### config.mk
export PLATFORM = asap7
export DESIGN_NAME = tt_um_sid_core_flat
export DESIGN_NICKNAME = d
export VERILOG_FILES = /design/src/rtl/tt_um_sid_core_if.sv /design/src/rtl/tt_um_sid_core.sv /design/src/flat_wrapper.sv
export SDC_FILE = /design/constraint.sdc
export NUM_CORES = 1
export LEC_CHECK = 0
export ABC_AREA = 1
export BUFFER_PORTS_ARGS = -buffer_cell BUFx2_ASAP7_75t_R
export CORE_MARGIN = 1
export CORE_UTILIZATION = 45
export CORNER = TC
export DETAILED_ROUTE_END_ITERATION = 6
export GPL_ROUTABILITY_DRIVEN = 0
export PLACE_DENSITY = 0.7
export RECOVER_POWER = 100
export SYNTH_ARGS = -nofsm -noshare
export SYNTH_HDL_FRONTEND = slang
export SYNTH_SLANG_ARGS = --single-unit
### constraint.sdc
# times in ps, capacitances in fF
create_clock -name clk -period 930 [get_ports clk]
set_input_delay 186 -clock clk [delete_from_list [all_inputs] [get_ports clk]]
set_output_delay 186 -clock clk [all_outputs]
set_load 2 [all_outputs]
### src/rtl/tt_um_sid_core_if.sv
// Tile pin bundle for the SID core: register-write inputs and audio/IO outputs.
//
// Write handshake: the host presents {WE, voice, addr} on ui_in and data on
// uio_in. A write fires on the first clock edge that sees ui_in[7] high after
// it was low on the previous edge; address and data are sampled on that same
// edge. Holding WE high does not repeat the write, and there is no ready or
// acknowledge, so the host simply drops WE before the next write.
interface tt_um_sid_core_if;
    logic       ena;
    logic [7:0] ui_in;
    logic [7:0] uio_in;
    logic [7:0] uo_out;
    logic [7:0] uio_out;
    logic [7:0] uio_oe;

    modport master (output ena, ui_in, uio_in, input uo_out, uio_out, uio_oe);
    modport slave  (input ena, ui_in, uio_in, output uo_out, uio_out, uio_oe);
endinterface

### src/rtl/tt_um_sid_core.sv
// Three-voice SID-style synthesizer core: per-voice phase accumulator,
// saw/tri/pulse/noise waveforms, 8-bit ADSR envelope, saturating mixer and a
// free-running PWM audio output on uo_out[0].
module tt_um_sid_core #(
    parameter int          CLK_DIV   = 50,
    parameter logic [23:0] LFSR_SEED = 24'h7FFFF8
) (
    input logic             clk,
    input logic             rst_n,
    tt_um_sid_core_if.slave bus
);
    // DECAY also covers the sustain hold: the envelope only moves while it
    // sits above the sustain level, so lowering sustain resumes the decay.
    typedef enum logic [1:0] {ENV_IDLE, ENV_ATTACK, ENV_DECAY, ENV_RELEASE} env_state_t;

    logic        we_prev;
    logic        wr_fire;
    logic [1:0]  wr_voice;
    logic [2:0]  wr_addr;

    logic [15:0] presc;
    logic        tick;

    logic [15:0] freq [3];
    logic [7:0]  pw   [3];
    logic [7:0]  ad   [3];
    logic [7:0]  sr   [3];
    logic [7:0]  ctrl [3];

    logic [23:0] acc      [3];
    logic [23:0] acc_next [3];
    logic [22:0] lfsr     [3];

    env_state_t  env_state      [3];
    env_state_t  env_state_next [3];
    logic [7:0]  env            [3];
    logic [7:0]  env_next       [3];
    logic [12:0] rate_cnt       [3];
    logic [12:0] rate_cnt_next  [3];
    logic        gate_prev      [3];
    logic [7:0]  sus_lvl        [3];

    logic [7:0]  wave [3];
    logic [15:0] prod [3];
    logic [7:0]  vout [3];
    logic [9:0]  mix_sum;
    logic [7:0]  mix_out;
    logic [7:0]  pwm_cnt;

    logic        unused_inputs;

    assign wr_voice = bus.ui_in[4:3];
    assign wr_addr  = bus.ui_in[2:0];
    assign wr_fire  = bus.ui_in[7] & ~we_prev;
    assign tick     = (presc == 16'(CLK_DIV - 1));

    // Last count of an envelope rate period: 8*(r+1)^2 ticks, tripled for decay/release.
    function automatic logic [12:0] rate_last(input logic [3:0] r, input logic slow);
        logic [4:0]  r1;
        logic [9:0]  sq;
        logic [12:0] p;
        r1 = {1'b0, r} + 5'd1;
        sq = 10'(r1) * 10'(r1);
        p  = {sq, 3'b000};
        if (slow) p = p + {p[11:0], 1'b0};
        return p - 13'd1;
    endfunction

    // Register file: WE edge detect and per-voice register writes (voice 3 matches no voice).
    always_ff @(posedge clk or negedge rst_n) begin
        if (!rst_n) begin
            we_prev <= 1'b0;
            for (int v = 0; v < 3; v++) begin
                freq[v] <= '0;
                pw[v]   <= '0;
                ad[v]   <= '0;
                sr[v]   <= '0;
                ctrl[v] <= '0;
            end
        end else begin
            we_prev <= bus.ui_in[7];
            for (int v = 0; v < 3; v++) begin
                if (wr_fire && wr_voice == 2'(v)) begin
                    case (wr_addr)
                        3'd0:    freq[v][7:0]  <= bus.uio_in;
                        3'd1:    freq[v][15:8] <= bus.uio_in;
                        3'd2:    pw[v]         <= bus.uio_in;
                        3'd4:    ad[v]         <= bus.uio_in;
                        3'd5:    sr[v]         <= bus.uio_in;
                        3'd6:    ctrl[v]       <= bus.uio_in;
                        default: ;
                    endcase
                end
            end
        end
    end

    // Voice-tick prescaler: one-cycle tick every CLK_DIV clocks.
    always_ff @(posedge clk or negedge rst_n) begin
        if (!rst_n) presc <= '0;
        else        presc <= tick ? '0 : presc + 16'd1;
    end

    // Next accumulator value and sustain level per voice.
    always_comb begin
        for (int v = 0; v < 3; v++) begin
            acc_next[v] = acc[v] + {8'd0, freq[v]};
            sus_lvl[v]  = {sr[v][7:4], sr[v][7:4]};
        end
    end

    // Phase accumulators; noise LFSR clocks on each rising edge of acc[19].
    always_ff @(posedge clk or negedge rst_n) begin
        if (!rst_n) begin
            for (int v = 0; v < 3; v++) begin
                acc[v]  <= '0;
                lfsr[v] <= LFSR_SEED[22:0];
            end
        end else if (tick) begin
            for (int v = 0; v < 3; v++) begin
                acc[v] <= acc_next[v];
                if (!acc[v][19] && acc_next[v][19])
                    lfsr[v] <= {lfsr[v][21:0], lfsr[v][22] ^ lfsr[v][17]};
            end
        end
    end

    // Envelope FSM state register and gate history.
    always_ff @(posedge clk or negedge rst_n) begin
        if (!rst_n) begin
            for (int v = 0; v < 3; v++) begin
                env_state[v] <= ENV_IDLE;
                env[v]       <= '0;
                rate_cnt[v]  <= '0;
                gate_prev[v] <= 1'b0;
            end
        end else begin
            for (int v = 0; v < 3; v++) begin
                env_state[v] <= env_state_next[v];
                env[v]       <= env_next[v];
                rate_cnt[v]  <= rate_cnt_next[v];
                gate_prev[v] <= ctrl[v][0];
            end
        end
    end

    // Envelope FSM next state: gate edges win, otherwise step on voice ticks.
    always_comb begin
        for (int v = 0; v < 3; v++) begin
            env_state_next[v] = env_state[v];
            env_next[v]       = env[v];
            rate_cnt_next[v]  = rate_cnt[v];
            if (ctrl[v][0] && !gate_prev[v]) begin
                env_state_next[v] = ENV_ATTACK;
                rate_cnt_next[v]  = '0;
            end else if (!ctrl[v][0] && gate_prev[v]) begin
                env_state_next[v] = ENV_RELEASE;
                rate_cnt_next[v]  = '0;
            end else if (tick) begin
                case (env_state[v])
                    ENV_ATTACK: begin
                        if (env[v] == 8'hFF) begin
                            env_state_next[v] = ENV_DECAY;
                            rate_cnt_next[v]  = '0;
                        end else if (rate_cnt[v] == rate_last(ad[v][7:4], 1'b0)) begin
                            env_next[v]      = env[v] + 8'd1;
                            rate_cnt_next[v] = '0;
                            if (env[v] == 8'hFE) env_state_next[v] = ENV_DECAY;
                        end else begin
                            rate_cnt_next[v] = rate_cnt[v] + 13'd1;
                        end
                    end
                    ENV_DECAY: begin
                        if (env[v] > sus_lvl[v]) begin
                            if (rate_cnt[v] == rate_last(ad[v][3:0], 1'b1)) begin
                                env_next[v]      = env[v] - 8'd1;
                                rate_cnt_next[v] = '0;
                            end else begin
                                rate_cnt_next[v] = rate_cnt[v] + 13'd1;
                            end
                        end else begin
                            rate_cnt_next[v] = '0;
                        end
                    end
                    ENV_RELEASE: begin
                        if (env[v] == 8'h00) begin
                            env_state_next[v] = ENV_IDLE;
                        end else if (rate_cnt[v] == rate_last(sr[v][3:0], 1'b1)) begin
                            env_next[v]      = env[v] - 8'd1;
                            rate_cnt_next[v] = '0;
                            if (env[v] == 8'h01) env_state_next[v] = ENV_IDLE;
                        end else begin
                            rate_cnt_next[v] = rate_cnt[v] + 13'd1;
                        end
                    end
                    default: ;
                endcase
            end
        end
    end

    // Waveform select (AND of enabled generators), envelope scaling and 10-bit mix.
    always_comb begin
        mix_sum = '0;
        for (int v = 0; v < 3; v++) begin
            wave[v] = 8'hFF;
            if (ctrl[v][4])
                wave[v] = wave[v] & (acc[v][23] ? ~acc[v][22:15] : acc[v][22:15]);
            if (ctrl[v][5])
                wave[v] = wave[v] & acc[v][23:16];
            if (ctrl[v][6])
                wave[v] = wave[v] & ((acc[v][23:16] < pw[v]) ? 8'hFF : 8'h00);
            if (ctrl[v][7])
                wave[v] = wave[v] & {lfsr[v][22], lfsr[v][20], lfsr[v][16], lfsr[v][13],
                                     lfsr[v][11], lfsr[v][7],  lfsr[v][4],  lfsr[v][2]};
            if (ctrl[v][7:4] == 4'd0)
                wave[v] = 8'h00;
            prod[v] = 16'(wave[v]) * 16'(env[v]);
            vout[v] = prod[v][15:8];
            mix_sum = mix_sum + 10'(vout[v]);
        end
    end

    // Saturated mix register feeding the PWM comparator.
    always_ff @(posedge clk or negedge rst_n) begin
        if (!rst_n) mix_out <= '0;
        else        mix_out <= (mix_sum > 10'd255) ? 8'hFF : mix_sum[7:0];
    end

    // Free-running PWM carrier counter.
    always_ff @(posedge clk or negedge rst_n) begin
        if (!rst_n) pwm_cnt <= '0;
        else        pwm_cnt <= pwm_cnt + 8'd1;
    end

    assign bus.uo_out  = {mix_out[7:1], (pwm_cnt < mix_out)};
    assign bus.uio_out = 8'h00;
    assign bus.uio_oe  = 8'h00;

    // Tile enable and reserved address bits carry no function.
    assign unused_inputs = &{1'b0, bus.ena, bus.ui_in[6:5]};
endmodule

### src/flat_wrapper.sv
// flat-port wrapper written by rule: the top's interface ports become plain ports
module tt_um_sid_core_flat 
#(
    parameter int          CLK_DIV   = 50,
    parameter logic [23:0] LFSR_SEED = 24'h7FFFF8
)
  (clk, rst_n, bus_ena, bus_ui_in, bus_uio_in, bus_uo_out, bus_uio_out, bus_uio_oe);
  tt_um_sid_core_if bus_i ();
  input logic clk;
  input logic rst_n;
  input wire logic [$bits(bus_i.ena)-1:0] bus_ena;
  input wire logic [$bits(bus_i.ui_in)-1:0] bus_ui_in;
  input wire logic [$bits(bus_i.uio_in)-1:0] bus_uio_in;
  output wire logic [$bits(bus_i.uo_out)-1:0] bus_uo_out;
  output wire logic [$bits(bus_i.uio_out)-1:0] bus_uio_out;
  output wire logic [$bits(bus_i.uio_oe)-1:0] bus_uio_oe;
  assign bus_i.ena = bus_ena;
  assign bus_i.ui_in = bus_ui_in;
  assign bus_i.uio_in = bus_uio_in;
  assign bus_uo_out = bus_i.uo_out;
  assign bus_uio_out = bus_i.uio_out;
  assign bus_uio_oe = bus_i.uio_oe;
  tt_um_sid_core #(.CLK_DIV(CLK_DIV), .LFSR_SEED(LFSR_SEED)) u_core (.clk(clk), .rst_n(rst_n), .bus(bus_i));
endmodule
==> impl_table.tex, run 1 <==
\begin{tabular}{lr}
\hline
Metric & Value \\
\hline
\multicolumn{2}{l}{\textbf{GRT}} \\
Maximum number of pins on one net before global-route repair & 101 \\
Wire length of the first global-routing pass & roughly 14,000 µm \\
Total routing resource utilization after global routing & 0.08915 \\
Number of global-route vias before repair & 28,221 \\
Overflow left after global routing & 0 \\
\multicolumn{2}{l}{\textbf{Worst setup path}} \\
Worst reg2reg startpoint & u\_core.pw[15] \\
R2R depth & 37 \\
CP Capture Type & flip-flop \\
Most Frequent Cell on Critical Path & FAx1\_ASAP7\_75t\_R \\
Count of buffering cells on the critical path with inverters included & 12 \\
Worst stage delay on the critical path & 73 ps \\
Required time of the critical path & 1004 ps \\
Top fanout value on the critical path & 4 \\
Category of cells accounting for the largest share of critical-path delay & adder cells \\
Startpoint-to-endpoint class of the critical path & flip-flop to flip-flop \\
Cell at the slowest stage of the critical path & DFFASRHQNx1\_ASAP7\_75t\_R \\
Worst reg2reg endpoint & u\_core.mix\_out[5] \\
Worst-case register-to-register setup slack & -83 ps \\
Critical Path Source Type & flip-flop \\
Data arrival time of the critical path & 1087 ps \\
\multicolumn{2}{l}{\textbf{CTS}} \\
Clk root buf & BUFx8\_ASAP7\_75t\_R \\
Num Clock Sinks & between 300 and 400 \\
Total clock buffers created by CTS & 24 \\
Hold Buf Count CTS & 0 \\
H-tree depth & 1 \\
Post-CTS clock slew at the launch and capture registers of the worst setup and hold paths & around 17 ps \\
Clock latency on the worst-skew pair & 106 ps \\
Maximum root-to-sink buffer count & 3 \\
TritonCTS clock tree & built \\
\multicolumn{2}{l}{\textbf{Synthesis}} \\
Average cell area after synthesis & roughly 0.13 µm² \\
Ys async rst share & 1.000 \\
Number of distinct standard cells referenced by the synthesized netlist & 47 \\
Number of standard cells after synthesis & 3,589 \\
Warning count from the yosys run & 1 \\
Main synth FF type & DFFASRHQNx1\_ASAP7\_75t\_R \\
Post-synthesis instance area & 452.8 µm² \\
Flip-flop and latch count after synthesis & $\sim$380 \\
Sequential-to-total area share from yosys stat & 0.3190 \\
\multicolumn{2}{l}{\textbf{Min path}} \\
Hold-critical path depth & 1 \\
Hold WC Path Type & flip-flop to flip-flop \\
Origin of the worst min-delay path & u\_core.ctrl[16] \\
Worst Hold End & u\_core.gate\_prev[2] \\
\multicolumn{2}{l}{\textbf{Finish}} \\
Register cell area after layout & 144.4 µm² \\
Share of final-layout standard cells stronger than drive strength 1 & 0.2542 \\
Filler cell count & approximately 5,200 \\
Final Non-Filler Cells & $\sim$4,500 \\
Design Area, Final & 509.7 µm² \\
Commonest non-fill, non-tap cell in the layout & INVx1\_ASAP7\_75t\_R \\
Most used cells in the layout excluding fill and tap cells & 576 x INVx1\_ASAP7\_75t\_R, 428 x NOR2x1\_ASAP7\_75t\_R, 381 x DFFASRHQNx1\_ASAP7\_75t\_R, 381 x TIEHIx1\_ASAP7\_75t\_R, 310 x BUFx3\_ASAP7\_75t\_R \\
Post-route core utilization & 0.5099 \\
Antenna cells & 0 \\
Multi-input gate area & between 200 and 300 µm² \\
Area growth from synthesis to layout & 12.57\% \\
Net count, final & 4,359 \\
\multicolumn{2}{l}{\textbf{Routing}} \\
Vias per inst & 6.845 \\
Vias & 31,056 \\
Drt initial violations & about 730 \\
Routed wire length & approximately 8500 µm \\
Detailed-router iteration count before antenna repair & 4 \\
Antenna-violating nets left & 0 \\
Avg WL per Cell & 1.864 µm \\
Number of remaining DRC errors & 0 \\
\multicolumn{2}{l}{\textbf{STA}} \\
Fin. Hold Viols & 0 \\
Slew Limit Headroom & -0.5209 \\
Shortest period the worst path allows & 1013 ps \\
Setup TNS & -641.4 ps \\
RSZ-0062 raised after global routing & true \\
Worst clock skew on the final layout & 15.44 ps \\
Final-layout worst hold slack & 52.03 ps \\
Final setup violating endpoints & 8 \\
Period Utilization, post-route & 1.089 \\
Final Slew Violations & 160 \\
Min setup slack post-route & -82.89 ps \\
Timing-limited maximum frequency & between 900 and 1000 MHz \\
Pin slew with the least headroom to its limit & 486.7 ps \\
\multicolumn{2}{l}{\textbf{Placed design}} \\
Minimum setup slack after placement & -116.6 ps \\
DP Wirelength & around 6500 µm \\
Dpl cell area & 497.8 µm² \\
Total of buffers placed on input and output ports & 23 \\
Number of cells after detailed placement & between 4,000 and 5,000 \\
\multicolumn{2}{l}{\textbf{Power and ir drop}} \\
Leak pwr & 455.4 nW \\
Maximum vdd ir drop & around 1.7 mV \\
Power per cell area & 2470 mW/mm² \\
Overall Power & 1.259 mW \\
\multicolumn{2}{l}{\textbf{Floorplanning}} \\
Overall die area & 0.001137 mm² \\
Chip Height & 33.72 µm \\
I/O pin count & 43 \\
Placeable core region & 999.6 µm² \\
Horizontal die dimension & 33.72 µm \\
Number of rows created at floorplan & 117 \\
Initial Util & 0.4530 \\
\multicolumn{2}{l}{\textbf{Run status}} \\
Outcome & complete, but fails checks \\
Failing checks & slew limit, setup timing \\
\multicolumn{2}{l}{\textbf{Run}} \\
Max-capacitance violation count & 0 \\
\hline
\end{tabular}
==> layer usage <==
| metal | global-route usage | up-vias | wire, µm |
|---|---|---|---|
| M6 | 0 | 0 | 0 |
| M3 | 0.1888 | 1440 | 4303 |
| M7 | 0 | - | 0 |
| M1 | - | 12068 | - |
| M4 | 0.01162 | 92 | 688 |
| M2 | 0.2219 | 17454 | 3313 |
| M5 | 0.01072 | 2 | 150 |
==> power breakdown <==
| group | leakage [nW] | switching, mW | internal, mW |
|---|---|---|---|
| registers | 57.7 | 0.0391 | 0.353 |
| logic | 383 | 0.247 | 0.225 |
| clock network | 15.1 | 0.193 | 0.201 |
| total | 455 | 0.480 | 0.779 |
==> cells by family after synthesis <==
| logic type | count (synthesis) | share of synthesized area |
|---|---|---|
| adder cells (fa/ha/maj) | 125 | 0.05458 |
| AND/OR/NAND/NOR | 1280 | 0.2557 |
| flip-flops | 381 | 0.3190 |
| AO/OA/AOI/OAI | 764 | 0.1799 |
| other | 2 | 0.0001932 |
| buffers and inverters | 728 | 0.08092 |
| XOR/XNOR | 309 | 0.1097 |
==> what timing repair did <==
action,in CTS,in global routing
pin swaps,17,18
setup endpoints to repair,8,8
setup buffers,7,10
resized for setup,1,3
==> worst max path at each step <==
stage                     slack, ps           start                 to  depth (start not counted)
after global placement         -115  u_core.acc[47]  u_core.mix_out[0]                         36
after global routing           -136  u_core.acc[47]  u_core.mix_out[5]                         36
final                           -83   u_core.pw[15]  u_core.mix_out[5]                         37
after detailed placement       -117  u_core.acc[47]  u_core.mix_out[0]                         36
after CTS                      -102  u_core.acc[47]  u_core.mix_out[4]                         36
after floorplan                -121  u_core.acc[70]  u_core.mix_out[0]                         35
==> state kept, by name (all words and copies together), names as in the netlist <==
register / count
u_core.acc: 72
u_core.lfsr: 69
u_core.freq: 48
u_core.rate_cnt: 39
u_core.ad: 24
u_core.env: 24
u_core.pw: 24
u_core.sr: 24
u_core.presc: 16
u_core.ctrl: 15
u_core.mix_out: 8
u_core.pwm_cnt: 8
u_core.env_state: 6
u_core.gate_prev: 3
u_core.we_prev: 1
==> synth_stat cells, types with 9 or more instances <==
| master | instances | area [µm²] |
|---|---|---|
| XNOR2x2_ASAP7_75t_R | 53 | 8.500 |
| OAI21x1_ASAP7_75t_R | 111 | 12.95 |
| AND5x1_ASAP7_75t_R | 26 | 3.033 |
| OAI22x1_ASAP7_75t_R | 9 | 1.312 |
| AND3x1_ASAP7_75t_R | 169 | 14.78 |
| AO221x1_ASAP7_75t_R | 24 | 3.499 |
| AND2x2_ASAP7_75t_R | 193 | 16.88 |
| OR4x1_ASAP7_75t_R | 12 | 1.225 |
| FAx1_ASAP7_75t_R | 114 | 23.27 |
| INVx2_ASAP7_75t_R | 12 | 0.6998 |
| AO21x1_ASAP7_75t_R | 308 | 26.94 |
| NAND2x1_ASAP7_75t_R | 302 | 26.42 |
| OR3x1_ASAP7_75t_R | 83 | 7.261 |
| MAJx2_ASAP7_75t_R | 11 | 1.443 |
| INVx1_ASAP7_75t_R | 578 | 25.28 |
| DFFASRHQNx1_ASAP7_75t_R | 381 | 144.4 |
| OR2x2_ASAP7_75t_R | 10 | 0.8748 |
| AO32x1_ASAP7_75t_R | 18 | 2.100 |
| AOI21x1_ASAP7_75t_R | 114 | 13.30 |
| NAND2x2_ASAP7_75t_R | 12 | 1.750 |
| OA211x2_ASAP7_75t_R | 28 | 3.266 |
| NAND3x1_ASAP7_75t_R | 10 | 1.604 |
| BUFx2_ASAP7_75t_R | 124 | 9.040 |
| OA21x2_ASAP7_75t_R | 94 | 9.594 |
| AO22x1_ASAP7_75t_R | 36 | 4.724 |
| NOR2x1_ASAP7_75t_R | 429 | 37.53 |
| XOR2x2_ASAP7_75t_R | 248 | 39.77 |
==> area by class of cell <==
| cell class | instances | share of cell area |
|---|---|---|
| tie cells | 397 | 0.03407 |
| multi-input cells | 2478 | 0.5334 |
| clock inverters | 13 | 0.004176 |
| inverters | 592 | 0.05137 |
| well taps | 293 | 0.01676 |
| flip-flops and latches | 381 | 0.2833 |
| repair buffers | 352 | 0.06035 |
| clock buffers | 31 | 0.01656 |
(Power assumes the default switching activity.)
==> run 2: changes to the inputs <==
--- a/config.mk
+++ b/config.mk
@@ -7,6 +7,7 @@
 export LEC_CHECK = 0
 export ABC_AREA = 1
 export BUFFER_PORTS_ARGS = -buffer_cell BUFx2_ASAP7_75t_R
+export CORE_ASPECT_RATIO = 0.7
 export CORE_MARGIN = 1
 export CORE_UTILIZATION = 45
 export CORNER = TC
==> run 2 against run 1 <==
The run ends with capacitance limit, slew limit, setup timing unresolved; maximum frequency decreased by 1.4%; register-to-register slack worse by 15 ps; via count grew 1.6%; clock power decreased by 5.1%; worst setup slack worse by 15 ps; sequential share of layout area increased by 0.11 points; final cell count decreased by 1.2%.
==> impl_table.tex, run 2 (synthesized netlist as in run 1, its figures left out) <==
\begin{tabular}{lr}
\hline
Metric & Value \\
\hline
\multicolumn{2}{l}{\textbf{Routing}} \\
Vias per inst & 7.033 (was 6.845) \\
Detail Route M4 WL & 970 µm (was 688 µm) \\
Number of remaining DRC errors & 0 (unchanged) \\
Routed wire length & 8790 µm (was 8457 µm) \\
Avg WL per Cell & 1.960 µm (was 1.864 µm) \\
Antenna-violating nets left & 0 (unchanged) \\
Vias & 31,538 (was 31,056) \\
Drt initial violations & 741 (was 734) \\
Routed wl M3 & 3966 µm (was 4303 µm) \\
Detailed-router iteration count before antenna repair & 4 (unchanged) \\
Wire length on M2 & 3749 µm (was 3313 µm) \\
\multicolumn{2}{l}{\textbf{Floorplanning}} \\
Number of rows created at floorplan & 98 (was 117) \\
Placeable core region & 0.001002 mm² (was 999.6 µm²) \\
Horizontal die dimension & 39.91 µm (was 33.72 µm) \\
Chip Height & 28.54 µm (was 33.72 µm) \\
I/O pin count & 43 (unchanged) \\
Initial Util & 0.4521 (was 0.4530) \\
Overall die area & 0.001139 mm² (was 0.001137 mm²) \\
\multicolumn{2}{l}{\textbf{GRT}} \\
Wire length of the first global-routing pass & 14,050 µm (was 13,750 µm) \\
Maximum number of pins on one net before global-route repair & 139 (was 101) \\
Overflow left after global routing & 0 (unchanged) \\
Number of global-route vias before repair & 27,816 (was 28,221) \\
Total routing resource utilization after global routing & 0.09127 (was 0.08915) \\
\multicolumn{2}{l}{\textbf{Worst setup path}} \\
Cell at the slowest stage of the critical path & FAx1\_ASAP7\_75t\_R (was DFFASRHQNx1\_ASAP7\_75t\_R) \\
CP Capture Type & flip-flop (unchanged) \\
Most Frequent Cell on Critical Path & FAx1\_ASAP7\_75t\_R (unchanged) \\
Critical Path Source Type & flip-flop (unchanged) \\
Data arrival time of the critical path & 1102 ps (was 1087 ps) \\
Worst stage delay on the critical path & 75 ps (was 73 ps) \\
Required time of the critical path & 1005 ps (was 1004 ps) \\
Top fanout value on the critical path & 4 (unchanged) \\
Startpoint-to-endpoint class of the critical path & flip-flop to flip-flop (unchanged) \\
\multicolumn{2}{l}{\textbf{CTS}} \\
Post-CTS clock slew at the launch and capture registers of the worst setup and hold paths & 18 ps (was 17 ps) \\
Maximum root-to-sink buffer count & 3 (unchanged) \\
Num Clock Sinks & 381 (unchanged) \\
Total clock buffers created by CTS & 22 (was 24) \\
H-tree depth & 1 (unchanged) \\
Hold Buf Count CTS & 0 (unchanged) \\
TritonCTS clock tree & built (unchanged) \\
Clk root buf & BUFx8\_ASAP7\_75t\_R (unchanged) \\
Clock latency on the worst-skew pair & 102 ps (was 106 ps) \\
\multicolumn{2}{l}{\textbf{STA}} \\
Fin. Hold Viols & 0 (unchanged) \\
Min setup slack post-route & -97.48 ps (was -82.89 ps) \\
Shortest period the worst path allows & 1027 ps (was 1013 ps) \\
Timing-limited maximum frequency & 973.3 MHz (was 987.3 MHz) \\
Slew Limit Headroom & -1.227 (was -0.5209) \\
Period Utilization, post-route & 1.105 (was 1.089) \\
Worst clock skew on the final layout & 13.54 ps (was 15.44 ps) \\
Pin slew with the least headroom to its limit & 712.7 ps (was 486.7 ps) \\
RSZ-0062 raised after global routing & true (unchanged) \\
Final Slew Violations & 293 (was 160) \\
Setup TNS & -756.8 ps (was -641.4 ps) \\
Final setup violating endpoints & 8 (unchanged) \\
Final-layout worst hold slack & 50.71 ps (was 52.03 ps) \\
\multicolumn{2}{l}{\textbf{Placed design}} \\
DP Wirelength & 6784 µm (was 6482 µm) \\
Total of buffers placed on input and output ports & 23 (unchanged) \\
Dpl cell area & 495.7 µm² (was 497.8 µm²) \\
Number of cells after detailed placement & 4,418 (was 4,475) \\
\multicolumn{2}{l}{\textbf{Min path}} \\
Hold WC Path Type & flip-flop to flip-flop (unchanged) \\
\multicolumn{2}{l}{\textbf{Finish}} \\
Net count, final & 4,357 (was 4,359) \\
Most flops, register & u\_core.acc (unchanged) \\
Final Non-Filler Cells & 4,484 (was 4,537) \\
Commonest non-fill, non-tap cell in the layout & INVx1\_ASAP7\_75t\_R (unchanged) \\
Number of flip-flops in the largest register & 72 (unchanged) \\
Most used cells in the layout excluding fill and tap cells & 576 x INVx1\_ASAP7\_75t\_R, 428 x NOR2x1\_ASAP7\_75t\_R, 381 x DFFASRHQNx1\_ASAP7\_75t\_R, 381 x TIEHIx1\_ASAP7\_75t\_R, 309 x BUFx3\_ASAP7\_75t\_R (was 576 x INVx1\_ASAP7\_75t\_R, 428 x NOR2x1\_ASAP7\_75t\_R, 381 x DFFASRHQNx1\_ASAP7\_75t\_R, 381 x TIEHIx1\_ASAP7\_75t\_R, 310 x BUFx3\_ASAP7\_75t\_R) \\
Area growth from synthesis to layout & 12.12\% (was 12.57\%) \\
Antenna cells & 0 (unchanged) \\
Filler cell count & 5,119 (was 5,240) \\
Largest registers & u\_core.acc (72), u\_core.lfsr (69), u\_core.freq (48) (unchanged) \\
Design Area, Final & 507.7 µm² (was 509.7 µm²) \\
Share of final-layout standard cells stronger than drive strength 1 & 0.2539 (was 0.2542) \\
\multicolumn{2}{l}{\textbf{Power and ir drop}} \\
Sw Share & 0.3792 (was 0.3811) \\
Sequential share of power & 0.317 (was 0.311) \\
Relative contribution of the clock network to total power & 0.301 (was 0.313) \\
Net switching power & 470.5 µW (was 480.0 µW) \\
Int Power & 769.7 µW (was 778.8 µW) \\
Leak pwr & 456.2 nW (was 455.4 nW) \\
Relative contribution of combinational cells to total power & 0.382 (was 0.376) \\
Maximum vdd ir drop & 2.138 mV (was 1.684 mV) \\
Power per cell area & 2444 mW/mm² (was 2470 mW/mm²) \\
\multicolumn{2}{l}{\textbf{Run}} \\
Max-capacitance violation count & 1 (was 0) \\
\multicolumn{2}{l}{\textbf{Run status}} \\
Failing checks & capacitance limit, slew limit, setup timing (was slew limit, setup timing) \\
Outcome & complete, but fails checks (unchanged) \\
\hline
\end{tabular}
[run 2: cell type report]
class | instances | area (µm²) | share of cell area
Multi-Input combinational cell | 2478 | 272.0 | 0.5358
Sequential cell | 381 | 144.4 | 0.2845
Timing Repair Buffer | 352 | 30.97 | 0.06100
Inverter | 592 | 26.17 | 0.05155
Tie cell | 397 | 17.36 | 0.03420
Clock buffer | 34 | 8.486 | 0.01671
Tap cell | 246 | 7.173 | 0.01413
Clock inverter | 4 | 1.094 | 0.002154
[run 2: final timing paths]
path	startpoint	to	slack (ps)	cells past startpoint
max	u_core.acc[67]	u_core.mix_out[5]	-97	33
min	u_core.ctrl[8]	u_core.gate_prev[1]	51	1
max reg2reg	u_core.acc[67]	u_core.mix_out[5]	-97	33
min reg2reg	u_core.ctrl[8]	u_core.gate_prev[1]	51	1
max in group asynchronous	rst_n	u_core.lfsr[26]	295	3
min in group asynchronous	rst_n	u_core.lfsr[0]	175	1
[run 2: metal layers]
metal / track usage / vias up / share of wire
M5: 0.007711 / 0 / 0.012
M2: 0.2561 / 17648 / 0.43
M6: 0 / 0 / 0
M7: 0 / - / 0
M4: 0.01761 / 84 / 0.11
M1: - / 12061 / -
M3: 0.1677 / 1745 / 0.45
[run 2: worst max-delay path: cells and delay by family, from the launching register on]
family | cells | cell delay (ps)
AOI/OAI and AO/OA | 7 | 121
DFF | 1 | 73
and+or+nand+nor | 8 | 167
buffers and inverters | 7 | 146
xor gates and xnor gates | 3 | 111
adders and majority gates | 8 | 379
[run 2: what timing repair did]
| action | CTS | global route |
|---|---|---|
| setup endpoints to repair | 8 | 8 |
| gates cloned | 0 | 0 |
| endpoints found under the hold margin | 0 | 0 |
| gates resized for setup | 3 | 4 |
| pin swaps | 26 | 28 |
| setup buffers | 10 | 17 |
[run 2: stage by stage]
| step | util | setup slack [ps] | power (mW) |
|---|---|---|---|
| 2_1_floorplan | - | -121.0 | 0.7772 |
| 3_3_place_gp | 0.4949 | -126.3 | 0.8619 |
| 3_5_place_dp | 0.4949 | -141.0 | 0.8662 |
| 4_1_cts | 0.5056 | -113.6 | 1.239 |
| 5_1_grt | 0.5069 | -152.0 | 1.284 |
| 6_report | 0.5069 | -97.48 | 1.241 |
[run 2: power by group through the flow]
stage	Clock, mW	Combinational [mW]	Sequential (mW)
final	0.374	0.474	0.393
after global routing	0.393	0.497	0.395
after CTS	0.379	0.468	0.392
after detailed placement	0	0.467	0.400
after global placement	0	0.462	0.399
after floorplan	0	0.392	0.385
==> run 3: changes to the inputs <==
--- a/config.mk
+++ b/config.mk
@@ -5,7 +5,6 @@
 export SDC_FILE = /design/constraint.sdc
 export NUM_CORES = 1
 export LEC_CHECK = 0
-export ABC_AREA = 1
 export BUFFER_PORTS_ARGS = -buffer_cell BUFx2_ASAP7_75t_R
 export CORE_ASPECT_RATIO = 0.7
 export CORE_MARGIN = 1
==> run 3 against run 2 <==
The run still ends with capacitance limit, slew limit, setup timing unresolved; global-route usage is 0.19 points lower; clock-buffer cell count down 1; via count fell by 3.4%; sequential cell count unchanged; non-clock buffer count is 32 higher; die area is 2.4% lower; maximum frequency shrank 1.1%; core utilization increased by 0.41 points; combinational power down 26%; clock skew is 2.2 ps higher; clock power about the same; sequential share of layout area is 0.73 points higher; critical endpoint is now u_core.mix_out[7].
==> impl_table.tex, run 3 <==
\begin{tabular}{lr}
\hline
Metric & Value \\
\hline
\multicolumn{2}{l}{\textbf{STA}} \\
Min setup slack post-route & -109.4 ps (was -97.48 ps) \\
Period Utilization, post-route & 1.118 (was 1.105) \\
RSZ-0062 raised after global routing & true (unchanged) \\
Timing-limited maximum frequency & 962.1 MHz (was 973.3 MHz) \\
Fin. Hold Viols & 0 (unchanged) \\
Pin slew with the least headroom to its limit & 729.1 ps (was 712.7 ps) \\
Shortest period the worst path allows & 1039 ps (was 1027 ps) \\
Final-layout worst hold slack & 50.61 ps (was 50.71 ps) \\
Worst clock skew on the final layout & 15.72 ps (was 13.54 ps) \\
Final setup violating endpoints & 8 (unchanged) \\
Final Slew Violations & 347 (was 293) \\
Slew Limit Headroom & -1.278 (was -1.227) \\
\multicolumn{2}{l}{\textbf{Synthesis}} \\
Most numerous cell types in the synthesized netlist & 393 x INVx1\_ASAP7\_75t\_R, 381 x DFFASRHQNx1\_ASAP7\_75t\_R, 229 x XNOR2x2\_ASAP7\_75t\_R (was 578 x INVx1\_ASAP7\_75t\_R, 429 x NOR2x1\_ASAP7\_75t\_R, 381 x DFFASRHQNx1\_ASAP7\_75t\_R) \\
Flip-flop and latch count after synthesis & 381 (unchanged) \\
Complex-gate fraction of the synthesized area & 0.1656 (was 0.1799) \\
Portion of synthesized cell area occupied by the leading cell type & 0.3271 (was 0.3190) \\
Number of distinct standard cells referenced by the synthesized netlist & 50 (was 47) \\
Number of standard cells after synthesis & 3,285 (was 3,589) \\
Average cell area after synthesis & 0.1344 µm² (was 0.1262 µm²) \\
Post-synthesis instance area & 441.5 µm² (was 452.8 µm²) \\
Area leader, netlist & DFFASRHQNx1\_ASAP7\_75t\_R (unchanged) \\
Most frequently used cell type in the post-synthesis netlist & INVx1\_ASAP7\_75t\_R (unchanged) \\
Adder and majority cell fraction of the synthesized area & 0.08481 (was 0.05458) \\
Synth area leaders & DFFASRHQNx1\_ASAP7\_75t\_R 33\%, XNOR2x2\_ASAP7\_75t\_R 8.3\%, FAx1\_ASAP7\_75t\_R 5.3\%, NOR2x1\_ASAP7\_75t\_R 4.2\%, OA21x2\_ASAP7\_75t\_R 4.2\% (was DFFASRHQNx1\_ASAP7\_75t\_R 32\%, XOR2x2\_ASAP7\_75t\_R 8.8\%, NOR2x1\_ASAP7\_75t\_R 8.3\%, AO21x1\_ASAP7\_75t\_R 6.0\%, NAND2x1\_ASAP7\_75t\_R 5.8\%) \\
Sequential-to-total area share from yosys stat & 0.3271 (was 0.3190) \\
Ys async rst share & 1.000 (unchanged) \\
Warning count from the yosys run & 1 (unchanged) \\
Main combinational cell family by area after synthesis & simple AND/OR/NAND/NOR gates (unchanged) \\
Synthesized-area fraction occupied by and/or/nand/nor cells & 0.2241 (was 0.2557) \\
Synthesized-area fraction occupied by xor and xnor cells & 0.1226 (was 0.1097) \\
Main synth FF type & DFFASRHQNx1\_ASAP7\_75t\_R (unchanged) \\
\multicolumn{2}{l}{\textbf{Power and ir drop}} \\
Leak pwr & 458.2 nW (was 456.2 nW) \\
Maximum vdd ir drop & 1.455 mV (was 2.138 mV) \\
Power per cell area & 2372 mW/mm² (was 2444 mW/mm²) \\
\multicolumn{2}{l}{\textbf{Floorplanning}} \\
Chip Height & 28.21 µm (was 28.54 µm) \\
Initial Util & 0.4558 (was 0.4521) \\
Horizontal die dimension & 39.44 µm (was 39.91 µm) \\
Number of rows created at floorplan & 96 (was 98) \\
I/O pin count & 43 (unchanged) \\
Placeable core region & 968.6 µm² (was 0.001002 mm²) \\
Overall die area & 0.001112 mm² (was 0.001139 mm²) \\
\multicolumn{2}{l}{\textbf{Finish}} \\
Share of final-layout standard cells stronger than drive strength 1 & 0.3623 (was 0.2539) \\
Net count, final & 4,006 (was 4,357) \\
Largest registers & u\_core.acc (72), u\_core.lfsr (69), u\_core.freq (48) (unchanged) \\
Area growth from synthesis to layout & 12.11\% (was 12.12\%) \\
Number of flip-flops in the largest register & 72 (unchanged) \\
Design Area, Final & 494.9 µm² (was 507.7 µm²) \\
Antenna cells & 0 (unchanged) \\
Most flops, register & u\_core.acc (unchanged) \\
Most used cells in the layout excluding fill and tap cells & 391 x INVx1\_ASAP7\_75t\_R, 381 x DFFASRHQNx1\_ASAP7\_75t\_R, 381 x TIEHIx1\_ASAP7\_75t\_R, 339 x BUFx3\_ASAP7\_75t\_R, 229 x XNOR2x2\_ASAP7\_75t\_R (was 576 x INVx1\_ASAP7\_75t\_R, 428 x NOR2x1\_ASAP7\_75t\_R, 381 x DFFASRHQNx1\_ASAP7\_75t\_R, 381 x TIEHIx1\_ASAP7\_75t\_R, 309 x BUFx3\_ASAP7\_75t\_R) \\
Commonest non-fill, non-tap cell in the layout & INVx1\_ASAP7\_75t\_R (unchanged) \\
\multicolumn{2}{l}{\textbf{Routing}} \\
Routed wire length & 8403 µm (was 8790 µm) \\
Vias & 30,473 (was 31,538) \\
Vias per inst & 7.378 (was 7.033) \\
Number of remaining DRC errors & 0 (unchanged) \\
Drt initial violations & 826 (was 741) \\
Antenna-violating nets left & 0 (unchanged) \\
Detailed-router iteration count before antenna repair & 4 (unchanged) \\
Avg WL per Cell & 2.035 µm (was 1.960 µm) \\
\multicolumn{2}{l}{\textbf{GRT}} \\
Grt M3 use & 0.1639 (was 0.1677) \\
Number of global-route vias before repair & 26,660 (was 27,816) \\
Global routing's busiest layer & M2 (unchanged) \\
Wire length of the first global-routing pass & 13,430 µm (was 14,050 µm) \\
Fraction of M4 tracks used by global routing & 0.01505 (was 0.01761) \\
Overflow left after global routing & 0 (unchanged) \\
Total routing resource utilization after global routing & 0.08942 (was 0.09127) \\
Maximum number of pins on one net before global-route repair & 151 (was 139) \\
M2 demand-to-capacity share in global routing & 0.2538 (was 0.2561) \\
\multicolumn{2}{l}{\textbf{Placed design}} \\
DP Wirelength & 6263 µm (was 6784 µm) \\
Minimum setup slack after placement & -126.8 ps (was -141.0 ps) \\
Dpl cell area & 482.7 µm² (was 495.7 µm²) \\
Total of buffers placed on input and output ports & 23 (unchanged) \\
\multicolumn{2}{l}{\textbf{Worst setup path}} \\
Worst reg2reg startpoint & u\_core.acc[46] (was u\_core.acc[67]) \\
Data arrival time of the critical path & 1112 ps (was 1102 ps) \\
Worst-case register-to-register setup slack & -109 ps (was -97 ps) \\
Cell at the slowest stage of the critical path & DFFASRHQNx1\_ASAP7\_75t\_R (was FAx1\_ASAP7\_75t\_R) \\
Count of buffering cells on the critical path with inverters included & 6 (was 7) \\
Startpoint-to-endpoint class of the critical path & flip-flop to flip-flop (unchanged) \\
Critical Path Source Type & flip-flop (unchanged) \\
Most Frequent Cell on Critical Path & FAx1\_ASAP7\_75t\_R (unchanged) \\
Worst reg2reg endpoint & u\_core.mix\_out[7] (was u\_core.mix\_out[5]) \\
Required time of the critical path & 1003 ps (was 1005 ps) \\
R2R depth & 33 (unchanged) \\
CP Capture Type & flip-flop (unchanged) \\
Worst stage delay on the critical path & 71 ps (was 75 ps) \\
Top fanout value on the critical path & 7 (was 4) \\
Category of cells accounting for the largest share of critical-path delay & adder cells (unchanged) \\
\multicolumn{2}{l}{\textbf{Min path}} \\
Hold-critical path depth & 1 (unchanged) \\
Worst Hold End & u\_core.lfsr[33] (was u\_core.gate\_prev[1]) \\
Hold WC Path Type & flip-flop to flip-flop (unchanged) \\
Origin of the worst min-delay path & u\_core.lfsr[32] (was u\_core.ctrl[8]) \\
\multicolumn{2}{l}{\textbf{CTS}} \\
Clk root buf & BUFx8\_ASAP7\_75t\_R (unchanged) \\
Post-CTS clock slew at the launch and capture registers of the worst setup and hold paths & 18 ps (about the same) \\
TritonCTS clock tree & built (unchanged) \\
Total clock buffers created by CTS & 22 (unchanged) \\
H-tree depth & 1 (unchanged) \\
Hold Buf Count CTS & 0 (unchanged) \\
Clock latency on the worst-skew pair & 104 ps (was 102 ps) \\
Num Clock Sinks & 381 (unchanged) \\
Maximum root-to-sink buffer count & 3 (unchanged) \\
\multicolumn{2}{l}{\textbf{Run status}} \\
Failing checks & capacitance limit, slew limit, setup timing (unchanged) \\
Outcome & complete, but fails checks (unchanged) \\
\multicolumn{2}{l}{\textbf{Run}} \\
Max-capacitance violation count & 2 (was 1) \\
\hline
\end{tabular}
[run 3: cell types whose count changed after synthesis, moves of 98 or more]
cell	delta
XNOR2x2_ASAP7_75t_R	+176
XOR2x2_ASAP7_75t_R	-144
INVx1_ASAP7_75t_R	-185
AO21x1_ASAP7_75t_R	-146
NOR2x1_ASAP7_75t_R	-216
NAND2x1_ASAP7_75t_R	-98
[run 3: repair_timing]
action                                  in CTS  in global routing
endpoints found under the setup margin       8                  8
hold endpoints to repair                     0                  0
setup buffers                               10                  5
gates resized for setup                     14                  9
gates cloned                                 1                  0
pin swaps                                   64                 19
[run 3: cell families (layout without fill, tap and decap cells)]
logic type               after synthesis  in the layout
buffers and inverters                609            817
flip-flops                           381            381
adder cells (fa/ha/maj)              222            222
other                                  2            397
AO/OA/AOI/OAI                        642            643
AND/OR/NAND/NOR                     1092           1092
XOR/XNOR                             337            337
[run 3: routing by layer]
layer | routed length [µm] | part of all wire
M7 | 0 | 0
M4 | 884 | 0.11
M3 | 3799 | 0.45
M6 | 0 | 0
M5 | 89 | 0.011
M2 | 3629 | 0.43
[run 3: power breakdown]
group	internal [mW]	switching [mW]	leakage (nW)
sequential	0.388	0.0632	62.2
clock	0.191	0.182	14.0
combinational	0.193	0.156	382
[run 3: worst max-delay path by stage]
| stage | start | endpoint | slack, ps | cells past startpoint |
|---|---|---|---|---|
| final | u_core.acc[46] | u_core.mix_out[7] | -109 | 33 |
| after global routing | u_core.acc[46] | u_core.mix_out[7] | -149 | 31 |
| after CTS | u_core.acc[46] | u_core.mix_out[7] | -102 | 32 |
| after detailed placement | u_core.pw[14] | u_core.mix_out[1] | -127 | 29 |
| after global placement | u_core.acc[46] | u_core.mix_out[0] | -127 | 30 |
| after floorplan | u_core.acc[68] | u_core.mix_out[2] | -147 | 33 |
[run 3: final cells by class]
| class | count | area [µm²] |
|---|---|---|
| Multi-Input combinational cell | 2294 | 265.1 |
| Tap cell | 241 | 7.028 |
| Fill cell | 4829 | 473.6 |
| Sequential cell | 381 | 144.4 |
| Inverter | 393 | 17.22 |
| Clock buffer | 33 | 8.252 |
| Tie cell | 397 | 17.36 |
| Timing Repair Buffer | 384 | 34.18 |
| Clock inverter | 7 | 1.356 |
[run 3: per-stage QoR]
step | TNS [ps] | std cells | utilization | power [mW]
detailed placement | -1002 | 4074 | 0.4984 | 0.8045
finish | -797.4 | 4130 | 0.5110 | 1.174
global placement | -1002 | 4074 | 0.4984 | 0.8013
floorplan | -1139 | 3680 | - | 0.7561
global route | -1134 | 4130 | 0.5110 | 1.214
CTS | -785.1 | 4125 | 0.5105 | 1.175
